$ cat src/rtl/karatsuba_seq_10.sv
// Sequential 10x10 carry-less (GF(2) polynomial) multiplier.
// A single 5x5 carry-less Karatsuba core is time-multiplexed over three cycles
// (low, high, middle partial products), then the 19-bit product is held in DONE
// until the consumer takes it.

// 5x5 carry-less Karatsuba multiplier, purely combinational, 9-bit result.
// Operands split as 3 low bits / 2 high bits; 3x3 carry-less products are built
// by shift-and-XOR.
module clmul_kara_5x5 (
    input  logic [4:0] a,
    input  logic [4:0] b,
    output logic [8:0] p
);

    // 3x3 carry-less product, degree <= 4.
    function automatic logic [4:0] clmul3(input logic [2:0] x, input logic [2:0] y);
        logic [4:0] acc;
        acc = '0;
        for (int i = 0; i < 3; i++) begin
            if (y[i]) begin
                acc = acc ^ ({2'b00, x} << i);
            end
        end
        return acc;
    endfunction

    logic [2:0] a_lo, b_lo;
    logic [2:0] a_hi, b_hi;
    logic [2:0] a_sum, b_sum;
    logic [4:0] q0, q1, q2;
    logic [4:0] q_mid;

    assign a_lo  = a[2:0];
    assign b_lo  = b[2:0];
    assign a_hi  = {1'b0, a[4:3]};
    assign b_hi  = {1'b0, b[4:3]};
    assign a_sum = a_lo ^ a_hi;
    assign b_sum = b_lo ^ b_hi;

    // Three sub-products and recombination; every addition is an XOR.
    always_comb begin
        q0    = clmul3(a_lo, b_lo);
        q2    = clmul3(a_hi, b_hi);
        q1    = clmul3(a_sum, b_sum);
        q_mid = q1 ^ q0 ^ q2;
        p     = ({4'b0000, q2} << 6) ^ ({4'b0000, q_mid} << 3) ^ {4'b0000, q0};
    end

endmodule

// Top level: operand capture, FSM, partial-product registers and result.
module karatsuba_seq_10 (
    input  logic        clk,
    input  logic        rst_n,
    input  logic        in_valid,
    output logic        in_ready,
    input  logic [9:0]  a,
    input  logic [9:0]  b,
    output logic        out_valid,
    input  logic        out_ready,
    output logic [18:0] c
);

    localparam logic [2:0] StIdle   = 3'd0;
    localparam logic [2:0] StMulLo  = 3'd1;
    localparam logic [2:0] StMulHi  = 3'd2;
    localparam logic [2:0] StMulMid = 3'd3;
    localparam logic [2:0] StDone   = 3'd4;

    logic [2:0]  state_q, state_d;
    logic [4:0]  a_l_q, a_h_q, b_l_q, b_h_q;
    logic [8:0]  p0_q, p2_q;
    logic [18:0] c_q, c_d;

    logic [4:0]  mul_a, mul_b;
    logic [8:0]  mul_p;
    logic [8:0]  mid;
    logic        accept;

    // Handshake outputs depend on state only.
    assign in_ready  = (state_q == StIdle);
    assign out_valid = (state_q == StDone);
    assign c         = c_q;
    assign accept    = in_ready && in_valid;

    clmul_kara_5x5 u_mul (
        .a (mul_a),
        .b (mul_b),
        .p (mul_p)
    );

    // Steer the shared multiplier according to the current phase.
    always_comb begin
        mul_a = a_l_q;
        mul_b = b_l_q;
        case (state_q)
            StMulHi: begin
                mul_a = a_h_q;
                mul_b = b_h_q;
            end
            StMulMid: begin
                mul_a = a_h_q ^ a_l_q;
                mul_b = b_h_q ^ b_l_q;
            end
            default: begin
                mul_a = a_l_q;
                mul_b = b_l_q;
            end
        endcase
    end

    // Final recombination uses the live middle product during MUL_MID.
    always_comb begin
        mid = mul_p ^ p0_q ^ p2_q;
        c_d = ({10'd0, p2_q} << 10) ^ ({10'd0, mid} << 5) ^ {10'd0, p0_q};
    end

    // Next-state logic.
    always_comb begin
        state_d = state_q;
        case (state_q)
            StIdle:   if (in_valid) state_d = StMulLo;
            StMulLo:  state_d = StMulHi;
            StMulHi:  state_d = StMulMid;
            StMulMid: state_d = StDone;
            StDone:   if (out_ready) state_d = StIdle;
            default:  state_d = StIdle;
        endcase
    end

    // State, operand capture, partial products and result; reset wins over handshakes.
    always_ff @(posedge clk) begin
        if (!rst_n) begin
            state_q <= StIdle;
            a_l_q   <= '0;
            a_h_q   <= '0;
            b_l_q   <= '0;
            b_h_q   <= '0;
            p0_q    <= '0;
            p2_q    <= '0;
            c_q     <= '0;
        end else begin
            state_q <= state_d;
            if (accept) begin
                a_l_q <= a[4:0];
                a_h_q <= a[9:5];
                b_l_q <= b[4:0];
                b_h_q <= b[9:5];
            end
            if (state_q == StMulLo) begin
                p0_q <= mul_p;
            end
            if (state_q == StMulHi) begin
                p2_q <= mul_p;
            end
            if (state_q == StMulMid) begin
                c_q <= c_d;
            end
        end
    end

endmodule

$ cat config.mk
export PLATFORM = ihp-sg13g2
export DESIGN_NAME = karatsuba_seq_10
export DESIGN_NICKNAME = d
export VERILOG_FILES = /design/src/rtl/karatsuba_seq_10.sv
export SDC_FILE = /design/constraint.sdc
export NUM_CORES = 1
export LEC_CHECK = 0
export ABC_AREA = 1
export BUFFER_PORTS_ARGS = -buffer_cell sg13g2_buf_2
export CAP_MARGIN = 15
export CELL_PAD_IN_SITES_DETAIL_PLACEMENT = 0
export CELL_PAD_IN_SITES_GLOBAL_PLACEMENT = 2
export CORE_ASPECT_RATIO = 1.5
export CORE_MARGIN = 25
export CORE_UTILIZATION = 34
export DETAILED_ROUTE_END_ITERATION = 12
export HOLD_SLACK_MARGIN = 0.05
export PLACE_DENSITY = 0.83
export SYNTH_ARGS = -nofsm -noshare
export SYNTH_HDL_FRONTEND = slang
export SYNTH_SLANG_ARGS = --single-unit
$ cat constraint.sdc
create_clock -name clk -period 1.37 [get_ports clk]
set_input_delay 0.274 -clock clk [delete_from_list [all_inputs] [get_ports clk]]
set_output_delay 0.274 -clock clk [all_outputs]
set_load 0.01 [all_outputs]
==> results of run 1 <==
## power groups by stage
| stage | clock [mW] | combinational [mW] | sequential, mW |
|---|---|---|---|
| 2_1_floorplan | 0 | 0.634 | 2.68 |
| 3_3_place_gp | 0 | 0.913 | 2.69 |
| 3_5_place_dp | 0 | 0.926 | 2.69 |
| 6_report | 2.53 | 1.07 | 2.67 |
| 4_1_cts | 2.57 | 0.988 | 2.67 |
| 5_1_grt | 2.69 | 1.20 | 2.68 |
## sequential cells by signal (all words and copies together), names as in the netlist
name,cells
a_l_q,5
c,19
b_h_q,5
a_h_q,5
state_q,3
b_l_q,5
p2_q,9
p0_q,9
## kinds of logic (layout without fill, tap and decap cells)
family,count (synthesis),in the layout,synth area share
AO/OA/AOI/OAI,115,115,0.1719
AND/OR/NAND/NOR,113,113,0.1522
XOR/XNOR,49,49,0.1172
buffers and inverters,69,221,0.07324
other,1,60,0.001196
flip-flops,60,60,0.4843
## final timing paths
| path | startpoint | to | slack [ns] | cells after the start |
|---|---|---|---|---|
| hold reg to reg | a_h_q[1] | a_h_q[1] | 0.29 | 2 |
| setup / recovery | state_q[2] | c[9] | -0.17 | 15 |
| setup reg to reg | state_q[2] | c[9] | -0.17 | 15 |
| hold / removal | b[7] | b_h_q[2] | 0.17 | 3 |
## per-stage QoR
stage	utilization	power, mW	setup TNS [ns]	instance area, um^2
2_1_floorplan	-	3.313	-0.1860	6499
4_1_cts	0.4843	6.229	-1.823	8341
3_5_place_dp	0.4236	3.615	-3.182	7296
3_3_place_gp	0.4236	3.598	-2.687	7296
5_1_grt	0.5003	6.574	-2.835	8617
6_report	0.5003	6.269	-1.421	8617
## final cells by class
cell class	instances	area, um^2	share of cell area
clock buffers	28	829.2	0.09623
clock inverters	4	21.77	0.002527
inverters	51	283.0	0.03285
multi-input cells	277	2843	0.3300
flip-flops and latches	60	2945	0.3418
tie cells	60	435.5	0.05054
repair buffers	138	1259	0.1461
## metal layers
metal   up-vias  wire length (um)  track usage
Metal5        -                 0            0
Metal4        0               157            0
Metal3       35              4519      0.07143
Metal2     1255              7007       0.1276
Metal1     1719                 -            -
## cells in the final DEF, fill, tap and decap left out, types with 3 or more instances in the layout
| cell type | count |
|---|---|
| buf_1 | 79 |
| buf_2 | 61 |
| tiehi | 60 |
| o21ai_1 | 57 |
| dfrbpq_1 | 57 |
| inv_1 | 52 |
| a21oi_1 | 51 |
| xnor2_1 | 43 |
| nand2_2 | 37 |
| nand2_1 | 25 |
| nand3_1 | 16 |
| buf_16 | 16 |
| nor2_2 | 13 |
| nor2_1 | 12 |
| buf_8 | 10 |
| a21oi_2 | 7 |
| xor2_1 | 6 |
| nand2b_1 | 5 |
| inv_2 | 3 |
| dfrbpq_2 | 3 |
## worst reg2reg max path: stages, from the launching register on
cell and delay (ns):
dfrbpq_2 0.19, nor2_2 0.07, nand2_2 0.08, buf_8 0.11, nand2_2 0.04, xnor2_1 0.16, xnor2_1 0.19, inv_1 0.06
nand2_1 0.05, xnor2_1 0.11, buf_2 0.11, nand2b_1 0.07, nand3_1 0.06, nand2_1 0.05, nor2_2 0.04, nor2_1 0.05
## repair_timing
| action | CTS | global route |
|---|---|---|
| setup endpoints to repair | 16 | 30 |
| pin swaps | 31 | 36 |
| setup buffers | 18 | 17 |
| gates resized for setup | 22 | 40 |
==> results.cfg, run 1 <==
[status]
status = complete, but fails checks
violations = max-fanout violations, negative setup slack

[synthesis]
synth_seq_area_share = 0.4843
synth_top_cells_by_count = 60 x dfrbpq_1, 58 x a21oi_1, 57 x o21ai_1
yosys.cell_types.count = 19
synth_ff_type = dfrbpq_1
synth.area.top_cells = dfrbpq_1 48%, xnor2_1 10%, a21oi_1 8.7%
syn_area_per_cell_um2 = 14.91
synth.cell_area_um2 = 6069
ys_ff_latch = 60
synth.largest_area_cell = dfrbpq_1
netlist_instances = 407
ys_warn_count = 1
synth_top_area_frac = 0.4843
yosysMostFrequentCell = dfrbpq_1

[sta]
period_minus_slack_ns = 1.545
finalSetupViolations = 15
drv_fanout = 1
period_share = 1.127
rsz0062_at_grt = true
final.setup_skew_ns = 0.02974
final_max_slew_viol_count = 0
max_slew_margin = 0.9153
setup_ws_ns = -0.1746
holdWs_ns = 0.1697
tightest_slew_ns = 0.2124
final-hold-violation-count = 0
max_freq_ghz = 0.6474

[floorplan]
nWellTaps = 0
core_area_um2 = 17220
die_w_um = 159.1
die_area_um2 = 33990
rows = 42
start_util = 0.3524
die_h_um = 213.6
boundaryPins = 45

[clock_tree]
hold_buffers = 0
htree_levels = 4
cts_made_buffers = 17
clk_pin_slew_ns = 0.03
tritoncts = done
cts_root_buffer = buf_8
clkSinkCount = 60
cts_buffer_depth = 2
clk_latency_ns = 0.31

[pwr]
p_int_mw = 4.933
p_sw_frac = 0.2131
pwr-share-seq = 0.426
comb_power_share = 0.171
p_sw_mw = 1.336
peakVddDrop_v = 0.009507
leakage_nw = 585.5
power_frac_clock = 0.403
p_per_area_nw_per_um2 = 727.6

[setup_path]
worstPathCellList = nor2_2 -> nand2_2 -> buf_8 -> nand2_2 -> xnor2_1 -> xnor2_1 -> inv_1 -> nand2_1 -> xnor2_1 -> buf_2 -> nand2b_1 -> nand3_1 -> nand2_1 -> nor2_2 -> nor2_1
slowest_stage = dfrbpq_2
crit_top_cell = xnor2_1
endpoint_kind = flip-flop
slowest_delay_ns = 0.19
path_class = reg -> reg
arrival_ns = 1.72
critPathBufInv = 3
worstSetupStartpointType = flip-flop
path_delay_family = simple AND/OR/NAND/NOR gates
cp.required_ns = 1.54
cp_max_fo = 7

[layout]
nFillCells = 1054
final_cells = 618
antennaDiodeCount = 0
final_nets = 629
area_growth_pct = 41.97
drive_above_1_share = 0.2427

[routing]
antenna_left = 0
drt_first_pass_iters = 6
wl_per_cell_um = 18.91
drcViolationCount = 0
wl_um = 11680
drt-vias-per-instance = 4.869
drt_iter0_markers = 122
vias = 3009

[placed_design]
hpwl_um = 9095
port-buffer-count = 44
place.gp.congestion = 0.4789
dp.cells = 556
dp_slack_ns = -0.3276

[job]
drv_cap = 0

[global_routing]
antenna_found_initial = 0
grt_use_total = 0.04804
grt_pass1_vias = 3121
grt_pass1_wl_um = 18480
grt_overflow = 0
grt_max_degree = 17

[worst_hold_path]
hold_path_class = in -> reg
Note: power is estimated with default switching activity, not from simulation.
==> run 2: changes to the inputs <==
CORE_UTILIZATION = 41   (was 34)
PLACE_DENSITY = 0.94   (was 0.83)
clock period = 1.8 ns   (was 1.37 ns; I/O delays follow)
==> run 2 against run 1 <==
  * The flow finishes with violations (max-fanout violations)
  * Sequential cell count is the same
  * Die area down 13%
  * Critical path depth decreased by 2
  * Non-clock buffer count shrank 45
  * Clock skew fell by 0.025 ns
  * First-iteration DRC count is 8.2% lower
  * Sequential share of layout area is 3.0 points higher
  * Critical path type unchanged
  * Critical endpoint unchanged
  * Largest power group unchanged
==> results.cfg, run 2 (synthesis gave the netlist of run 1 again) <==
[floorplan]
die_w_um = 149.3
core_area_um2 = 14580
rows = 39
boundaryPins = 45
die_area_um2 = 29720
start_util = 0.4164
die_h_um = 199.0
nWellTaps = 0

[layout]
drive_above_1_share = 0.1601
area_growth_pct = 30.28
largest_reg_flops = 19
final_cell_mix = 60 x dfrbpq_1, 60 x tiehi, 58 x a21oi_1
final_nets = 584
antennaDiodeCount = 0

[clock_tree]
clkSinkCount = 60
clk_latency_ns = 0.29
cts_root_buffer = buf_8
cts_made_buffers = 17
clk_pin_slew_ns = 0.03
cts_buffer_depth = 2
tritoncts = done
htree_levels = 4

[sta]
final-hold-violation-count = 0
final_max_slew_viol_count = 0
max_slew_margin = 0.8292
finalSetupViolations = 0
tightest_slew_ns = 0.4282
max_freq_ghz = 0.6053
period_minus_slack_ns = 1.652
period_share = 0.9178
final.setup_skew_ns = 0.004251
drv_fanout = 1
setup_ws_ns = 0.1479

[global_routing]
grt_overflow = 0
grt_use_total = 0.05264
antenna_found_initial = 0
grt_max_degree = 17
grt_pass1_vias = 2868
grt_pass1_wl_um = 16980

[pwr]
p_sw_frac = 0.2061
p_int_mw = 3.599
pwr-share-seq = 0.448
p_per_area_nw_per_um2 = 573.4
p_sw_uw = 934.7
power_frac_clock = 0.402
finalPower_mw = 4.534
peakVddDrop_v = 0.005851
comb_power_share = 0.150
leakage_nw = 452.7

[setup_path]
slowest_stage = dfrbpq_1
slowest_delay_ns = 0.26
cp_max_fo = 7
cp.required_ns = 1.98
arrival_ns = 1.83
path_class = reg -> reg
worstPathCellList = nand2_2 -> buf_4 -> nor2_2 -> xnor2_1 -> xnor2_1 -> buf_1 -> nor2_1 -> xnor2_1 -> nand3_1 -> nand3_1 -> nand2_1 -> nor2_1 -> nor2_1
worstSetupStartpointType = flip-flop
endpoint_kind = flip-flop
path_delay_family = simple AND/OR/NAND/NOR gates
critPathBufInv = 2

[routing]
wl_per_cell_um = 19.30
drt_iter0_markers = 112
wl_um = 10840
drcViolationCount = 0
drt-vias-per-instance = 5.014
vias = 2818
antenna_left = 0
drt_first_pass_iters = 4

[placed_design]
port-buffer-count = 44
hpwl_um = 8858
dp_slack_ns = 0.03382
place.gp.congestion = 0.4940

[status]
status = complete, but fails checks
violations = max-fanout violations

[job]
drv_cap = 0

[worst_hold_path]
hold_path_class = in -> reg
==> run 2: changes by cell type in the layout (fill, tap and decap cells not counted), sizes merged <==
cell / before / now
buf: 166 / 110
==> run 2: worst paths after layout <==
path / start / slack [ns] / cells after the start / to
min: rst_n / 0.25 / 3 / c[15]
max reg2reg: state_q[1] / 0.15 / 13 / c[9]
max: state_q[1] / 0.15 / 13 / c[9]
min reg2reg: b_l_q[4] / 0.29 / 2 / b_l_q[4]
==> run 2: power groups by stage <==
stage	clock network [mW]	registers, mW	logic, mW
after detailed placement	0	2.05	0.648
final	1.82	2.03	0.680
after global routing	1.91	2.04	0.764
after floorplan	0	2.04	0.483
after global placement	0	2.04	0.638
after CTS	1.85	2.03	0.652
==> run 2: repair_timing <==
item	4_1_cts	5_1_grt
setup endpoints to repair	0	6
setup buffers	0	10
hold endpoints to repair	0	0
resized for setup	0	5
hold buffers	0	0
==> run 2: final cells by class <==
class	instances	area (um^2)
fillers	873	6670
flip-flops and latches	60	2939
multi-input cells	277	2696
repair buffers	93	783.8
clock buffers	17	749.3
tie cells	60	435.5
inverters	51	281.2
clock inverters	4	21.77
==> run 2: tightest hold or removal path: cells and delay by family <==
| family | cells | cell delay [ns] |
|---|---|---|
| buf+inv | 1 | 0.08 |
| compound gates | 2 | 0.07 |
==> run 2: metal layers <==
metal   vias up  global-route usage  share of wire  routed length, um
Metal5        -                   0              0                  0
Metal4        0                   0         0.0083                 90
Metal3       26             0.07375           0.37               3994
Metal2     1182              0.1449           0.62               6759
Metal1     1610                   -              -                  -
==> run 2: per-stage QoR <==
| step | setup TNS, ns | util | area (um^2) | hold WS [ns] | instances |
|---|---|---|---|---|---|
| after floorplan | 0 | - | 6497 | 0.2661 | 466 |
| after global placement | 0 | 0.4827 | 7036 | 0.2770 | 531 |
| after detailed placement | 0 | 0.4827 | 7036 | 0.2828 | 531 |
| after CTS | 0 | 0.5356 | 7807 | 0.2370 | 552 |
| after global routing | -0.02599 | 0.5424 | 7907 | 0.2338 | 562 |
| final | 0 | 0.5424 | 7907 | 0.2512 | 562 |
